This run uses the IHP SG13G2 PDK with a modified .lib file. The gates' delay, capacitance and power values were changed, so the results differ from those of the original IHP SG13G2. The other PDK files (.lef, .gds, wire RC) are unchanged.

File: config.mk
export PLATFORM = ihp-sg13g2
export DESIGN_NAME = linked_list_pop_arbiter
export DESIGN_NICKNAME = d
export VERILOG_FILES = /design/src/rtl/linked_list_pop_arbiter.sv
export SDC_FILE = /design/constraint.sdc
export NUM_CORES = 1
export LEC_CHECK = 0
export BUFFER_PORTS_ARGS = -buffer_cell sg13g2_buf_4
export CORE_AREA = 35 35 98 101
export CTS_BUF_LIST = sg13g2_buf_4 sg13g2_buf_8
export DETAILED_ROUTE_END_ITERATION = 10
export DIE_AREA = 0 0 133 136
export HOLD_SLACK_MARGIN = 0.1
export LIB_FILES = /design/modified/sg13g2_stdcell_typ_1p20V_25C.lib
export PLACE_DENSITY_LB_ADDON = 0.1
export SLEW_MARGIN = 20
export SYNTH_ARGS = -nofsm -noshare
export SYNTH_HDL_FRONTEND = slang
export SYNTH_SLANG_ARGS = --single-unit
File: constraint.sdc
create_clock -name clk -period 1.1 [get_ports clk]
set_input_delay 0.33 -clock clk [delete_from_list [all_inputs] [get_ports clk]]
set_output_delay 0.33 -clock clk [all_outputs]
set_load 0.01 [all_outputs]
File: src/rtl/linked_list_pop_arbiter.sv
// Round-robin pop arbiter for the shared linked-list FIFO, feeding a 2-entry
// skid buffer that presents a valid/ready stream tagged with the source queue.
module linked_list_pop_arbiter #(
  parameter int WIDTH     = 4,
  parameter int NUM_FIFOS = 1,
  parameter int SEL_WIDTH = (NUM_FIFOS > 1) ? $clog2(NUM_FIFOS) : 1
) (
  input  logic                 clk,
  input  logic                 rst_n,
  input  logic [NUM_FIFOS-1:0] empty,
  input  logic [WIDTH-1:0]     data_out,
  input  logic [NUM_FIFOS-1:0] queue_en,
  output logic                 pop,
  output logic [SEL_WIDTH-1:0] pop_sel,
  output logic                 out_valid,
  input  logic                 out_ready,
  output logic [WIDTH-1:0]     out_data,
  output logic [SEL_WIDTH-1:0] out_sel,
  output logic [1:0]           occupancy
);

  typedef struct packed {
    logic [WIDTH-1:0]     data;
    logic [SEL_WIDTH-1:0] sel;
  } ent_t;

  logic [NUM_FIFOS-1:0] elig;
  logic                 any_elig;
  logic                 xfer;
  logic [SEL_WIDTH-1:0] grant;
  logic [SEL_WIDTH-1:0] cand;
  logic [SEL_WIDTH-1:0] rr_ptr_q, rr_ptr_d;
  logic [SEL_WIDTH-1:0] last_sel_q, last_sel_d;
  ent_t [1:0]           slot_q, slot_d;
  logic [1:0]           occ_q, occ_d;

  assign elig     = ~empty & queue_en;
  assign any_elig = |elig;

  // Scan from the farthest offset down so the nearest eligible queue after
  // rr_ptr wins; rr_ptr itself (offset NUM_FIFOS) has the lowest priority.
  always_comb begin
    grant = '0;
    cand  = '0;
    for (int k = NUM_FIFOS; k >= 1; k--) begin
      cand = SEL_WIDTH'((int'(rr_ptr_q) + k) % NUM_FIFOS);
      if (elig[cand]) grant = cand;
    end
  end

  // Pop is independent of out_ready: a full buffer alone throttles it.
  assign pop       = rst_n & any_elig & (occ_q != 2'd2);
  assign pop_sel   = pop ? grant : last_sel_q;
  assign out_valid = (occ_q != 2'd0);
  assign xfer      = out_valid & out_ready;
  assign out_data  = slot_q[0].data;
  assign out_sel   = slot_q[0].sel;
  assign occupancy = occ_q;

  always_comb begin
    slot_d     = slot_q;
    rr_ptr_d   = rr_ptr_q;
    last_sel_d = last_sel_q;
    if (xfer) slot_d[0] = slot_q[1];
    if (pop) begin
      // New word lands in whichever slot is the tail after this cycle's drain.
      if (occ_q == 2'd0 || (occ_q == 2'd1 && xfer)) slot_d[0] = {data_out, grant};
      else                                           slot_d[1] = {data_out, grant};
      rr_ptr_d   = grant;
      last_sel_d = grant;
    end
    occ_d = occ_q + {1'b0, pop} - {1'b0, xfer};
  end

  always_ff @(posedge clk or negedge rst_n) begin
    if (!rst_n) begin
      slot_q     <= '0;
      occ_q      <= '0;
      rr_ptr_q   <= SEL_WIDTH'(NUM_FIFOS - 1);
      last_sel_q <= '0;
    end else begin
      slot_q     <= slot_d;
      occ_q      <= occ_d;
      rr_ptr_q   <= rr_ptr_d;
      last_sel_q <= last_sel_d;
    end
  end

  a_no_pop_empty: assert property (@(posedge clk) disable iff (!rst_n)
    !(pop && empty[pop_sel]));
  a_occ_range: assert property (@(posedge clk) disable iff (!rst_n)
    occ_q <= 2'd2);
  a_hold_stable: assert property (@(posedge clk) disable iff (!rst_n)
    (out_valid && !out_ready) |=> ($stable(out_data) && $stable(out_sel)));

endmodule

File: ihp-sg13g2_excerpts/config.mk
# From ihp-sg13g2/config.mk (excerpt)
# A value set with ?= is a default, which the design's own settings replace.
export DONT_USE_CELLS += \
sg13g2_lgcp_1 \
sg13g2_sighold \
sg13g2_slgcp_1 \
sg13g2_dfrbp_2
export CORE_MARGIN ?= 17.5
export PLACE_DENSITY ?= 0.65
export MIN_ROUTING_LAYER    ?= Metal2
export MAX_ROUTING_LAYER    ?= Metal5
File: ihp-sg13g2_excerpts/tech.lef
# From ihp-sg13g2/lef/sg13g2_tech.lef (excerpt)
LAYER Metal2
  TYPE ROUTING ;
  DIRECTION VERTICAL ;
  PITCH 0.48 ;
  WIDTH 0.20 ;
END Metal2
LAYER Metal3
  TYPE ROUTING ;
  DIRECTION HORIZONTAL ;
  PITCH 0.42 ;
  WIDTH 0.20 ;
END Metal3
LAYER Metal4
  TYPE ROUTING ;
  DIRECTION VERTICAL ;
  PITCH 0.48 ;
  WIDTH 0.20 ;
END Metal4
LAYER Metal5
  TYPE ROUTING ;
  DIRECTION HORIZONTAL ;
  PITCH 0.42 ;
  WIDTH 0.20 ;
END Metal5
# From ihp-sg13g2/lef/sg13g2_stdcell.lef (excerpt)
SITE CoreSite
  CLASS CORE ;
  SIZE 0.48 BY 3.78 ;
END CoreSite
File: ihp-sg13g2_excerpts/setRC.tcl
# From ihp-sg13g2/setRC.tcl (excerpt)
# Resistance in kohm and capacitance in pF, per um of wire. Final timing uses extracted values instead.
set_layer_rc -layer Metal2 -resistance 2.53519E-03 -capacitance 1.69121E-04
set_layer_rc -layer Metal3 -resistance 1.54329E-03 -capacitance 1.82832E-04
set_layer_rc -layer Metal4 -resistance 6.31424E-04 -capacitance 1.66454E-04
set_layer_rc -layer Metal5 -resistance 6.84051E-04 -capacitance 8.57431E-05
set_wire_rc -signal -resistance 2.07259E-03 -capacitance 1.73072E-04
set_wire_rc -clock -resistance 2.48603E-03 -capacitance 1.44812E-04
File: ihp-sg13g2_excerpts/modified/cells.lib
/* modified .lib (not the original values) */
/* An excerpt, not the whole library; the values are the modified ones that the flow read. Cells:
   for some kinds of gate, the type with the most instances after synthesis of the first run. It
   also covers part of the worst setup path after synthesis of the first run. Some of that path's
   arcs have their delay table, with only the index points near the path's slews and loads. Further
   tables are examples, with their first few index points only. Everything else is left out. */
/* /design/modified/sg13g2_stdcell_typ_1p20V_25C.lib (modified) */
library (sg13g2_stdcell_typ_1p20V_25C) {
  delay_model : table_lookup;
  capacitive_load_unit (1,pf);
  leakage_power_unit : "1pW";
  time_unit : "1ns";
  voltage_unit : "1V";
  nom_voltage : 1.2;
  power_lut_template (POWER_7x7ds1) {
    variable_1 : input_transition_time;
    variable_2 : total_output_net_capacitance;
  }
  lu_table_template (TIMING_DELAY_7x7ds1) {
    variable_1 : input_net_transition;
    variable_2 : total_output_net_capacitance;
  }
  power_lut_template (passive_POWER_7x1ds1) {
    variable_1 : input_transition_time;
  }
  cell (sg13g2_a21oi_1) {
    area : 9.072;
    cell_leakage_power : 160.268;
    pin (Y) {
      direction : "output";
      function : "!((A1*A2)+B1)";
      timing () {
        related_pin : "A1";
        timing_sense : negative_unate;
        timing_type : combinational;
        cell_rise (TIMING_DELAY_7x7ds1) {
          index_1 ("0.0186, 0.0966, 0.174");
          index_2 ("0.001, 0.0234");
          values ( \
            "0.0342444, 0.130453", \
            "0.0530329, 0.154148", \
            "0.0633177, 0.17407" \
          );
        }
      }
    }
    pin (A1) {
      direction : "input";
      capacitance : 0.00280295;
    }
    pin (A2) {
      direction : "input";
      capacitance : 0.00283603;
    }
    pin (B1) {
      direction : "input";
      capacitance : 0.00267681;
    }
  }
  cell (sg13g2_and2_1) {
    area : 9.072;
    cell_leakage_power : 221.552;
    pin (X) {
      direction : "output";
      function : "(A*B)";
      timing () {
        related_pin : "A";
        timing_sense : positive_unate;
        timing_type : combinational;
        cell_rise (TIMING_DELAY_7x7ds1) {
          index_1 ("0.0186, 0.0966, 0.174");
          index_2 ("0.001, 0.0234, 0.039");
          values ( \
            "0.0623196, 0.126977, 0.168058", \
            "0.092578, 0.15815, 0.19916", \
            "0.112434, 0.178783, 0.220005" \
          );
        }
      }
    }
    pin (A) {
      direction : "input";
      capacitance : 0.00256799;
    }
    pin (B) {
      direction : "input";
      capacitance : 0.00256148;
    }
  }
  cell (sg13g2_buf_1) {
    area : 7.2576;
    cell_leakage_power : 206.293;
    pin (X) {
      direction : "output";
      function : "A";
      timing () {
        related_pin : "A";
        timing_sense : positive_unate;
        timing_type : combinational;
        cell_rise (TIMING_DELAY_7x7ds1) {
          index_1 ("0.0186, 0.0966");
          index_2 ("0.001, 0.0234, 0.039");
          values ( \
            "0.0342936, 0.0795673, 0.109635", \
            "0.0572523, 0.102967, 0.133084" \
          );
        }
      }
      internal_power () {
        related_pin : "A";
        rise_power (POWER_7x7ds1) {
          index_1 ("0.0186, 0.0966");
          index_2 ("0.001, 0.0234");
          values ( \
            "0.00371437, 0.00398087", \
            "0.00353798, 0.00375642" \
          );
        }
      }
    }
    pin (A) {
      direction : "input";
      capacitance : 0.00228602;
    }
  }
  cell (sg13g2_dfrbpq_1) {
    area : 48.9888;
    cell_leakage_power : 954.665;
    pin (Q) {
      direction : "output";
      function : "IQ";
      timing () {
        related_pin : "CLK";
        timing_sense : non_unate;
        timing_type : rising_edge;
        cell_rise (TIMING_DELAY_7x7ds1) {
          index_1 ("0.0186, 0.0966, 0.174");
          index_2 ("0.001, 0.0234, 0.039");
          values ( \
            "0.0937872, 0.132934, 0.158923", \
            "0.11633, 0.155821, 0.18188", \
            "0.131731, 0.17115, 0.197203" \
          );
        }
      }
    }
    pin (CLK) {
      direction : "input";
      capacitance : 0.00274198;
      internal_power () {
        rise_power (passive_POWER_7x1ds1) {
          index_1 ("0.0186, 0.0966");
          values ( \
            "0.00905838, 0.00874161" \
          );
        }
      }
    }
    pin (D) {
      direction : "input";
      capacitance : 0.00140542;
    }
    pin (RESET_B) {
      direction : "input";
      capacitance : 0.00503579;
    }
    ff (IQ,IQN) {
      clear : "RESET_B'";
      clocked_on : "CLK";
      next_state : "D";
    }
  }
  cell (sg13g2_inv_1) {
    area : 5.4432;
    cell_leakage_power : 141.757;
    pin (Y) {
      direction : "output";
      function : "!(A)";
      timing () {
        related_pin : "A";
        timing_sense : negative_unate;
        timing_type : combinational;
        cell_rise (TIMING_DELAY_7x7ds1) {
          index_1 ("0.0186, 0.0966");
          index_2 ("0.001, 0.0234");
          values ( \
            "0.0160405, 0.0662196", \
            "0.0310701, 0.0993556" \
          );
        }
      }
    }
    pin (A) {
      direction : "input";
      capacitance : 0.00283878;
    }
  }
  cell (sg13g2_mux2_1) {
    area : 18.144;
    cell_leakage_power : 431.093;
    pin (X) {
      direction : "output";
      function : "(!S*A0)+(S*A1)";
      timing () {
        related_pin : "A0";
        timing_sense : positive_unate;
        timing_type : combinational;
        cell_rise (TIMING_DELAY_7x7ds1) {
          index_1 ("0.0186, 0.0966, 0.174");
          index_2 ("0.001, 0.0234");
          values ( \
            "0.06221, 0.117818", \
            "0.0901744, 0.146045", \
            "0.109204, 0.165778" \
          );
        }
      }
      internal_power () {
        related_pin : "S";
        rise_power (POWER_7x7ds1) {
          index_1 ("0.0186, 0.0966, 0.174");
          index_2 ("0.001, 0.0234, 0.039");
          values ( \
            "0.00626297, 0.00652559, 0.00654456", \
            "0.00619995, 0.00644924, 0.00648954", \
            "0.00617842, 0.00637886, 0.00642137" \
          );
        }
      }
    }
    pin (A0) {
      direction : "input";
      capacitance : 0.00205761;
    }
    pin (A1) {
      direction : "input";
      capacitance : 0.00213461;
    }
    pin (S) {
      direction : "input";
      capacitance : 0.00373723;
    }
  }
  cell (sg13g2_nand3b_1) {
    area : 12.7008;
    cell_leakage_power : 220.619;
    pin (Y) {
      direction : "output";
      function : "!(!A_N*B*C)";
      timing () {
        related_pin : "A_N";
        timing_sense : positive_unate;
        timing_type : combinational;
        cell_fall (TIMING_DELAY_7x7ds1) {
          index_1 ("0.0186, 0.0966, 0.174");
          index_2 ("0.001, 0.0234, 0.039");
          values ( \
            "0.0502577, 0.141278, 0.202869", \
            "0.0710879, 0.16212, 0.223889", \
            "0.0839071, 0.174988, 0.236881" \
          );
        }
      }
    }
    pin (A_N) {
      direction : "input";
      capacitance : 0.00228924;
    }
    pin (B) {
      direction : "input";
      capacitance : 0.00306228;
    }
    pin (C) {
      direction : "input";
      capacitance : 0.00307954;
    }
  }
  cell (sg13g2_nor2_1) {
    area : 7.2576;
    cell_leakage_power : 203.992;
    pin (Y) {
      direction : "output";
      function : "!(A+B)";
      timing () {
        related_pin : "B";
        timing_sense : negative_unate;
        timing_type : combinational;
        cell_rise (TIMING_DELAY_7x7ds1) {
          index_1 ("0.0966, 0.174");
          index_2 ("0.001, 0.0234, 0.039");
          values ( \
            "0.0402396, 0.1402, 0.202433", \
            "0.0487652, 0.16315, 0.226271" \
          );
        }
      }
    }
    pin (A) {
      direction : "input";
      capacitance : 0.00228051;
    }
    pin (B) {
      direction : "input";
      capacitance : 0.00218929;
    }
  }
  cell (sg13g2_nor2b_1) {
    area : 9.072;
    pin (Y) {
      direction : "output";
      function : "!(A+!B_N)";
      timing () {
        related_pin : "A";
        timing_sense : negative_unate;
        timing_type : combinational;
        cell_fall (TIMING_DELAY_7x7ds1) {
          index_1 ("0.0186, 0.0966, 0.174, 0.3294");
          index_2 ("0.001, 0.0234");
          values ( \
            "0.0150868, 0.0508616", \
            "0.0297246, 0.0826537", \
            "0.0375921, 0.106363", \
            "0.0474439, 0.141829" \
          );
        }
      }
    }
    pin (A) {
      direction : "input";
      capacitance : 0.00219261;
    }
    pin (B_N) {
      direction : "input";
      capacitance : 0.00169945;
    }
  }
  cell (sg13g2_o21ai_1) {
    area : 9.072;
    cell_leakage_power : 179.829;
    pin (Y) {
      direction : "output";
      function : "!((A1+A2)*B1)";
      timing () {
        related_pin : "A1";
        timing_sense : negative_unate;
        timing_type : combinational;
        cell_rise (TIMING_DELAY_7x7ds1) {
          index_1 ("0.0186, 0.0966");
          index_2 ("0.001, 0.0234");
          values ( \
            "0.0574837, 0.192319", \
            "0.0819995, 0.220188" \
          );
        }
      }
    }
    pin (A1) {
      direction : "input";
      capacitance : 0.00279839;
    }
    pin (A2) {
      direction : "input";
      capacitance : 0.0027727;
    }
    pin (B1) {
      direction : "input";
      capacitance : 0.00266399;
    }
  }
  cell (sg13g2_or2_1) {
    area : 9.072;
    cell_leakage_power : 297.578;
    pin (X) {
      direction : "output";
      function : "(A+B)";
      timing () {
        related_pin : "A";
        timing_sense : positive_unate;
        timing_type : combinational;
        cell_rise (TIMING_DELAY_7x7ds1) {
          index_1 ("0.0186, 0.0966, 0.174");
          index_2 ("0.001, 0.0234");
          values ( \
            "0.0315654, 0.068511", \
            "0.052377, 0.0896157", \
            "0.0657983, 0.103524" \
          );
        }
      }
    }
    pin (A) {
      direction : "input";
      capacitance : 0.0025675;
    }
    pin (B) {
      direction : "input";
      capacitance : 0.002389;
    }
  }
  cell (sg13g2_xnor2_1) {
    area : 14.5152;
    cell_leakage_power : 354.476;
    pin (Y) {
      direction : "output";
      function : "!(A^B)";
      timing () {
        related_pin : "A";
        timing_sense : non_unate;
        timing_type : combinational;
        cell_rise (TIMING_DELAY_7x7ds1) {
          index_1 ("0.0186, 0.0966, 0.174");
          index_2 ("0.001, 0.0234, 0.039");
          values ( \
            "0.0538521, 0.184551, 0.273584", \
            "0.0811184, 0.216397, 0.30579", \
            "0.0980567, 0.243903, 0.334069" \
          );
        }
      }
    }
    pin (A) {
      direction : "input";
      capacitance : 0.00511583;
    }
    pin (B) {
      direction : "input";
      capacitance : 0.00463036;
    }
  }
}
(results with the modified .lib)
======== The excerpt's cells in the synthesized netlist of the first run ========
instances and area
  library cell                  number  total area (um^2)
  dfrbpq_1                      12      587.9
  mux2_1                        12      217.7
  buf_1                         4       29.0
  nor2_1                        4       29.0
  nor2b_1                       3       27.2
  o21ai_1                       2       18.1
  xnor2_1                       1       14.5
  nand3b_1                      1       12.7
  a21oi_1                       1       9.1
  and2_1                        1       9.1
  or2_1                         1       9.1
  inv_1                         1       5.4
  types not in the excerpt (4)  5       59.9
  total                         48      1028.8

======== Worst setup path after synthesis of the first run, arc by arc ========
Ideal clock, no wire load.
start of the path
  kind .................................... in2out
  arrival at the input port ............... 0.3300 ns
arc by arc
  library cell  timing arc  edges       input transition (ns)  load capacitance (pF)  arc delay (ns)
  nand3b_1      A_N->Y      fall->fall  0.0000                 0.0155                 0.1042
  nor2_1        B->Y        fall->rise  0.1002                 0.0174                 0.1143
  nor2b_1       A->Y        rise->fall  0.1143                 0.0114                 0.0578
at the end point
  arrival time ............................ 0.6063 ns
  required time ........................... 0.7700 ns
  path slack .............................. 0.1637 ns

(results with the modified .lib)
==> results of run 1 <==
==> registers in the layout, summed over array words and instances, names as in the netlist <==
| signal | cells |
|---|---|
| last_sel_q | 1 |
| occupancy | 2 |
| out_data | 4 |
| out_sel | 1 |
| slot_q | 4 |
==> through the flow <==
step | instances | hold slack, ps | instance area, um^2
global placement | 64 | 154.4 | 1276
global route | 67 | 168.3 | 1319
floorplan | 48 | 159.9 | 1029
CTS | 67 | 162.5 | 1319
finish | 67 | 160.8 | 1319
detailed placement | 64 | 157.2 | 1276
==> cells in the final DEF, fill, tap and decap left out, drive strengths merged <==
| cell type | count |
|---|---|
| mux2 | 12 |
| nand3b | 1 |
| inv | 1 |
| nor3 | 3 |
| and2 | 1 |
| nand2 | 2 |
| nor2b | 3 |
| or2 | 1 |
| buf | 23 |
| a21oi | 1 |
| xnor2 | 1 |
| nor2 | 4 |
| dfrbpq | 12 |
| o21ai | 2 |
==> where the power goes <==
group | total (W) | internal, W | switching, W
sequential | 0.000656 | 0.000619 | 0.0000368
combinational | 0.000212 | 0.000126 | 0.0000863
clock | 0.000150 | 0.0000652 | 0.0000847
==> critical path, stage by stage <==
cell and delay, ps:
buf_4 60, nand3b_1 60, nor2_1 80, nor2b_1 40
buf_4 50
==> how the worst min path moves through the flow <==
stage                          to  slack (ps)
final                     out_sel         160
after global routing      out_sel         170
after CTS                 out_sel         160
after detailed placement  out_sel         160
after global placement    out_sel         150
after floorplan           out_sel         160
==> kinds of logic (layout without fill, tap and decap cells) <==
logic type | count (synthesis) | after routing | share of synthesized area
buf+inv | 5 | 24 | 0.03351
simple gates | 15 | 15 | 0.1429
flops | 12 | 12 | 0.5714
mux | 12 | 12 | 0.2116
xor+xnor | 1 | 1 | 0.01411
compound gates | 3 | 3 | 0.02646
==> cell type report <==
| class | count | area, um^2 | share of cell area |
|---|---|---|---|
| flip-flops and latches | 12 | 587.9 | 0.4457 |
| multi-input cells | 31 | 406.4 | 0.3081 |
| repair buffers | 20 | 275.8 | 0.2091 |
| clock buffers | 3 | 43.55 | 0.03301 |
| inverters | 1 | 5.443 | 0.004127 |
==> per-layer routing <==
layer / track usage / vias up / wire [um]
Metal1: - / 211 / -
Metal2: 0.03803 / 165 / 1075
Metal3: 0.03381 / 0 / 1110
Metal4: 0 / 0 / 0
Metal5: 0 / - / 0
==> results.ini, run 1 <==
[status]
outcome = finished clean

[route]
drc = 0
vias = 376
drt.antenna.violating_nets = 0
drtIter0Drc = 5
via_per_inst = 5.612
routed_wirelength_um = 2185
wire_per_inst_um = 32.61
drtPass1Iterations = 4

[sta]
maxSlewViolCount = 0
setup_viol = 0
fin_worst_skew_ps = 1.260
fin_crit_ps = 961.5
fmax_mhz = 1040
rsz0062_at_grt = no
relSlewSlack = 0.9369
drv_fanout = 0
worst_slack_ps = 138.5
period_share = 0.8741
tightestPinTransition_ps = 158.1
finalHoldViolCount = 0
setup-tns-final_ps = 0

[clocking]
clkSlewWorstSetupHoldPaths_ps = 30
cts.path.max_buffers = 2
clockRootBuffer = buf_4
cts_setup_buffers = 0
cts_tree = built
cts_buffers = 3
cts.sinks = 12
ctsHoldBuffers = 0
cts_max_level = 1
postCtsResizedCells = 0
insertion_delay_ps = 110

[synthesis]
synth_nets = 57
netlist_area_um2 = 1029
yosysTopAreaCellShare = 0.5714
yosysWarnings = 1
synthesis.area_per_instance_um2 = 21.43
yosysUniqueCellTypes = 16
synth-seq-cells = 12
yosysTopAreaCell = dfrbpq_1
netlist_instances = 48
synthTopCellsByCount = dfrbpq_1 (12), mux2_1 (12), buf_1 (4), nor2_1 (4), nor2b_1 (3)
seq_area_frac_synth = 0.5714
yosys_most_used_dff = dfrbpq_1
synthTopCellsByArea = dfrbpq_1 (57%), mux2_1 (21%), nor3_2 (3.2%)

[setup_path]
startpoint = rst_n
endpoint = pop_sel
crit_required_ps = 770
crit_arrival_ps = 630
crit-reg2reg-launch = occupancy[0]
r2r_end = out_data[1]
path_max_fanout = 6
start_kind = primary input
critPathCaptureType = output pin
criticalPathCategory = primary input to output pin
rrSetupSlack_ps = 550
rr_worst_depth = 4

[grt]
grt_pass1_vias = 453
grt_overflow = 0
grt_usage = 0.01788
grt_max_degree = 9
grt_pass1_wl_um = 3247
antenna_found_initial = 0

[hold_path]
holdCritStartpoint = out_sel
hold_path_depth = 2
hp-class = register to register

[finish]
area_growth_pct = 28.22
nets = 78
post-route-util = 0.3469
diodes = 0
layout-drive-gt1-share = 0.3582
fill_cells = 245

[place]
place_ws_ps = 122.7
place_hpwl_um = 1800
port_buffers = 18
gp_congestion = 0.4935

[floorplanning]
taps = 0
dieWidth_um = 133
rows = 16
die-area_um2 = 18090
core_um2 = 3803
die_h_um = 136
start_util = 0.2705
boundaryPins = 19

[pwr]
leakage_nw = 403.8
irDropWorstVdd_mv = 2.583
power_w = 0.001018
power_density_nw_per_um2 = 771.9

[run]
drv_cap = 0

(Power assumes the default switching activity.)
==> run 2: changes to the inputs <==
Settings changed: MAX_ROUTING_LAYER from default to Metal4.
(results with the modified .lib)
==> run 2 against run 1 <==
Worst setup slack got worse by 1.3 ps; largest cell class unchanged; clock power barely moved; routed wire length rose by 0.27%; cell area did not move; power barely moved; combinational power barely moved; sequential power barely moved; cell count did not move; global-route usage rose by 0.70 points; die area did not move.
==> results.ini, run 2 (synthesis gave the netlist of run 1 again) <==
[pwr]
seqPwrFrac = 0.643
p_clk_frac = 0.148
power_w = 0.001019
leakage_nw = 403.8
irDropWorstVdd_mv = 2.582
swShare = 0.2044
switchingPower_w = 0.0002082
p_comb_frac = 0.208
power_density_nw_per_um2 = 772.2
intPower_w = 0.0008099

[grt]
metal4_usage = 0
grt.metal2_usage = 0.03930
grt_pass1_vias = 451
grt.busiest_layer = Metal2
grt_max_degree = 9
gr-usage-metal3 = 0.03303
antenna_found_initial = 0
grt_usage = 0.02491
grt_overflow = 0
grt_pass1_wl_um = 3268

[floorplanning]
boundaryPins = 19
rows = 16
core_um2 = 3803
dieWidth_um = 133
die_h_um = 136
taps = 0
start_util = 0.2705
die-area_um2 = 18090

[clocking]
cts_buffers = 3
cts_max_level = 1
cts_setup_buffers = 0
insertion_delay_ps = 110
clockRootBuffer = buf_4
cts.sinks = 12
cts_tree = built
postCtsResizedCells = 0
clkSlewWorstSetupHoldPaths_ps = 30
cts.path.max_buffers = 2
ctsHoldBuffers = 0

[sta]
worst_slack_ps = 137.2
setup-tns-final_ps = 0
fin_crit_ps = 962.8
tightestPinTransition_ps = 158.8
period_share = 0.8753
rsz0062_at_grt = no
fmax_mhz = 1039
fin_worst_skew_ps = 1.556
drv_fanout = 0
setup_viol = 0
maxSlewViolCount = 0
finalHoldViolCount = 0
relSlewSlack = 0.9367

[setup_path]
criticalPathCategory = primary input to output pin
startpoint = rst_n
max_stage_delay_ps = 80
r2r_end = out_data[1]
crit_required_ps = 770
cpMostUsedCell = buf_4
worst-path-buf-inv = 2
crit_arrival_ps = 630
rrSetupSlack_ps = 550
critPathTopFamily = simple AND/OR/NAND/NOR gates
crit-reg2reg-launch = occupancy[0]
cp_slowest_cell = nor2_1
critPathCaptureType = output pin
rr_worst_depth = 4
start_kind = primary input
path_max_fanout = 6
path_cells = buf_4 > nand3b_1 > nor2_1 > nor2b_1 > buf_4

[hold_path]
worst_hold_path.endpoint = out_sel
hp-class = register to register
holdCritStartpoint = out_sel
hold_path_depth = 2

[finish]
post-route-util = 0.3469
layout-drive-gt1-share = 0.3582
diodes = 0
finalNonFillerCells = 67
nets = 78
final_common_cell = buf_4
area_growth_pct = 28.22
layout_common_cells = buf_4 (21), mux2_1 (12), dfrbpq_1 (12)

[route]
drtPass1Iterations = 2
vias = 364
drt.antenna.violating_nets = 0
wire_per_inst_um = 32.70
routed_wirelength_um = 2191
dr_wl_metal4_um = 0
metal3_length_um = 1062
via_per_inst = 5.433
metal2Wirelength_um = 1129
drtIter0Drc = 6
drc = 0

[place]
gp_congestion = 0.6107
place_ws_ps = 122.7
place_hpwl_um = 1800
placed_cells = 64
port_buffers = 18

[run]
drv_cap = 0

[status]
outcome = finished clean

==> run 2: cell counts in the layout (fill, tap and decap cells not counted) <==
Identical to the previous run, type by type.
==> run 2: worst max-delay path by stage <==
stage                     cells after the start  slack (ps)  endpoint
after floorplan                               3         160   pop_sel
final                                         5         140   pop_sel
after global routing                          5          90   pop_sel
after detailed placement                      5         120   pop_sel
after CTS                                     5         130   pop_sel
after global placement                        5         150   pop_sel
==> run 2: metal layers <==
| metal | part of all wire | vias to the layer above |
|---|---|---|
| Metal2 | 0.52 | 153 |
| Metal5 | 0 | - |
| Metal3 | 0.48 | 0 |
| Metal4 | 0 | 0 |
| Metal1 | - | 211 |
==> run 2: worst register-to-register path, stage by stage, from the launching register on <==
cell      delay [ps]
dfrbpq_1         120
inv_1             50
nor2_1            40
nor3_2           120
mux2_1           150
==> run 2: final cells by class <==
type	count	area, um^2
sequential	12	587.9
inverter	1	5.443
timing repair buffer	20	275.8
fill	245	2484
multi-input combinational	31	406.4
clock buffer	3	43.55
==> run 2: per-stage QoR <==
step | cell area [um^2] | hold WS, ps
floorplan | 1029 | 159.9
global placement | 1276 | 154.4
detailed placement | 1276 | 157.2
CTS | 1319 | 162.5
global route | 1319 | 168.3
finish | 1319 | 159.1
==> run 2: power by group through the flow <==
stage                     sequential, W  clock (W)  combinational, W
after floorplan                0.000647          0          0.000131
after global placement         0.000664          0          0.000226
after detailed placement       0.000664          0          0.000223
after CTS                      0.000660   0.000162          0.000225
after global routing           0.000665   0.000173          0.000242
final                          0.000655   0.000151          0.000212
==> run 3: changes to the inputs <==
Settings changed: CTS_BUF_LIST sg13g2_buf_4 sg13g2_buf_8 to default.
(results with the modified .lib)
==> run 3 against run 2 <==
Hold slack improved by 2.3 ps; non-clock buffer count did not move; die area stayed put; largest cell class unchanged; largest power group unchanged; critical path type unchanged; clock power decreased by 21%; global-route usage unchanged; maximum frequency barely moved; cell count is the same.
==> results.ini, run 3 (synthesis gave the netlist of run 1 again) <==
[status]
outcome = finished clean

[route]
drt.antenna.violating_nets = 0
drtIter0Drc = 6
drtPass1Iterations = 2
drc = 0
vias = 363
routed_wirelength_um = 2197
wire_per_inst_um = 32.79
via_per_inst = 5.418

[sta]
maxSlewViolCount = 0
finalHoldViolCount = 0
relSlewSlack = 0.9352
setup_viol = 0
tightestPinTransition_ps = 162.6
fin_crit_ps = 962.8
setup-tns-final_ps = 0
fmax_mhz = 1039
fin_worst_skew_ps = 2.530
period_share = 0.8752
drv_fanout = 0
rsz0062_at_grt = no

[grt]
grt_pass1_wl_um = 3268
grt_usage = 0.02491
grt_pass1_vias = 456
grt_max_degree = 9
grt_overflow = 0
antenna_found_initial = 0

[place]
placed_area_um2 = 1276
gp_congestion = 0.6107
port_buffers = 18
place_hpwl_um = 1800

[finish]
final_common_cell = buf_4
post-route-util = 0.3426
diodes = 0
nets = 78
layout_common_cells = buf_4 (18), mux2_1 (12), dfrbpq_1 (12)
area_growth_pct = 26.63
final_area_um2 = 1303
layout-drive-gt1-share = 0.3582

[clocking]
cts_buffers = 3
cts.sinks = 12
clkSlewWorstSetupHoldPaths_ps = 40
cts.path.max_buffers = 2
insertion_delay_ps = 110
clockRootBuffer = buf_2
cts_setup_buffers = 0
ctsHoldBuffers = 0
cts_max_level = 1
cts_tree = built
postCtsResizedCells = 0

[pwr]
p_clk_frac = 0.121
irDropWorstVdd_mv = 2.573
power_density_nw_per_um2 = 757.1
leakage_nw = 405.9
swShare = 0.2107
p_comb_frac = 0.217
seqPwrFrac = 0.662
intPower_w = 0.0007781
switchingPower_w = 0.0002078

[hold_path]
hp-class = register to register

[floorplanning]
dieWidth_um = 133
boundaryPins = 19
taps = 0
rows = 16
start_util = 0.2705
die-area_um2 = 18090
die_h_um = 136
core_um2 = 3803

[run]
drv_cap = 0

[setup_path]
criticalPathCategory = primary input to output pin
start_kind = primary input
critPathCaptureType = output pin
crit_arrival_ps = 630
path_max_fanout = 6
crit_required_ps = 770

run 3: final timing paths:
path                                   start           end  slack, ps  cells past startpoint
worst max-delay path                   rst_n       pop_sel        140                      5
worst min-delay path                 out_sel       out_sel        160                      2
worst max register to register  occupancy[0]   out_data[1]        550                      4
worst min register to register       out_sel       out_sel        160                      2
max in group asynchronous              rst_n   out_data[1]        570                      2
min in group asynchronous              rst_n  occupancy[0]        340                      1
run 3: power by group through the flow:
stage | sequential (W) | clock [W] | combinational [W]
global route | 0.000662 | 0.000139 | 0.000242
finish | 0.000653 | 0.000119 | 0.000214
global placement | 0.000664 | 0 | 0.000226
detailed placement | 0.000664 | 0 | 0.000223
floorplan | 0.000647 | 0 | 0.000131
CTS | 0.000657 | 0.000129 | 0.000225
run 3: layer usage:
metal / vias up / share of wire / track usage / wire length (um)
Metal5: - / 0 / - / 0
Metal4: 0 / 0 / 0 / 0
Metal3: 0 / 0.49 / 0.03303 / 1078
Metal2: 154 / 0.51 / 0.03930 / 1119
Metal1: 209 / - / - / -
run 3: per-stage QoR:
stage	hold slack (ps)	total power (W)	std cells	setup slack (ps)
final	161.5	0.0009863	67	137.2
after global routing	171.3	0.001044	67	85.50
after CTS	165.2	0.001012	67	127.8
after detailed placement	157.2	0.0008870	64	122.7
after global placement	154.4	0.0008895	64	154.6
after floorplan	159.9	0.0007774	48	163.7
run 3: critical path, cell delays in order:
cell,delay (ps)
buf_4,60
nand3b_1,60
nor2_1,80
nor2b_1,40
buf_4,50
run 3: layout make-up:
cell class                 count  area [um^2]
fill                         246         2500
timing repair buffer          20        275.8
sequential                    12        587.9
multi-input combinational     31        406.4
clock buffer                   3        27.22
inverter                       1        5.443
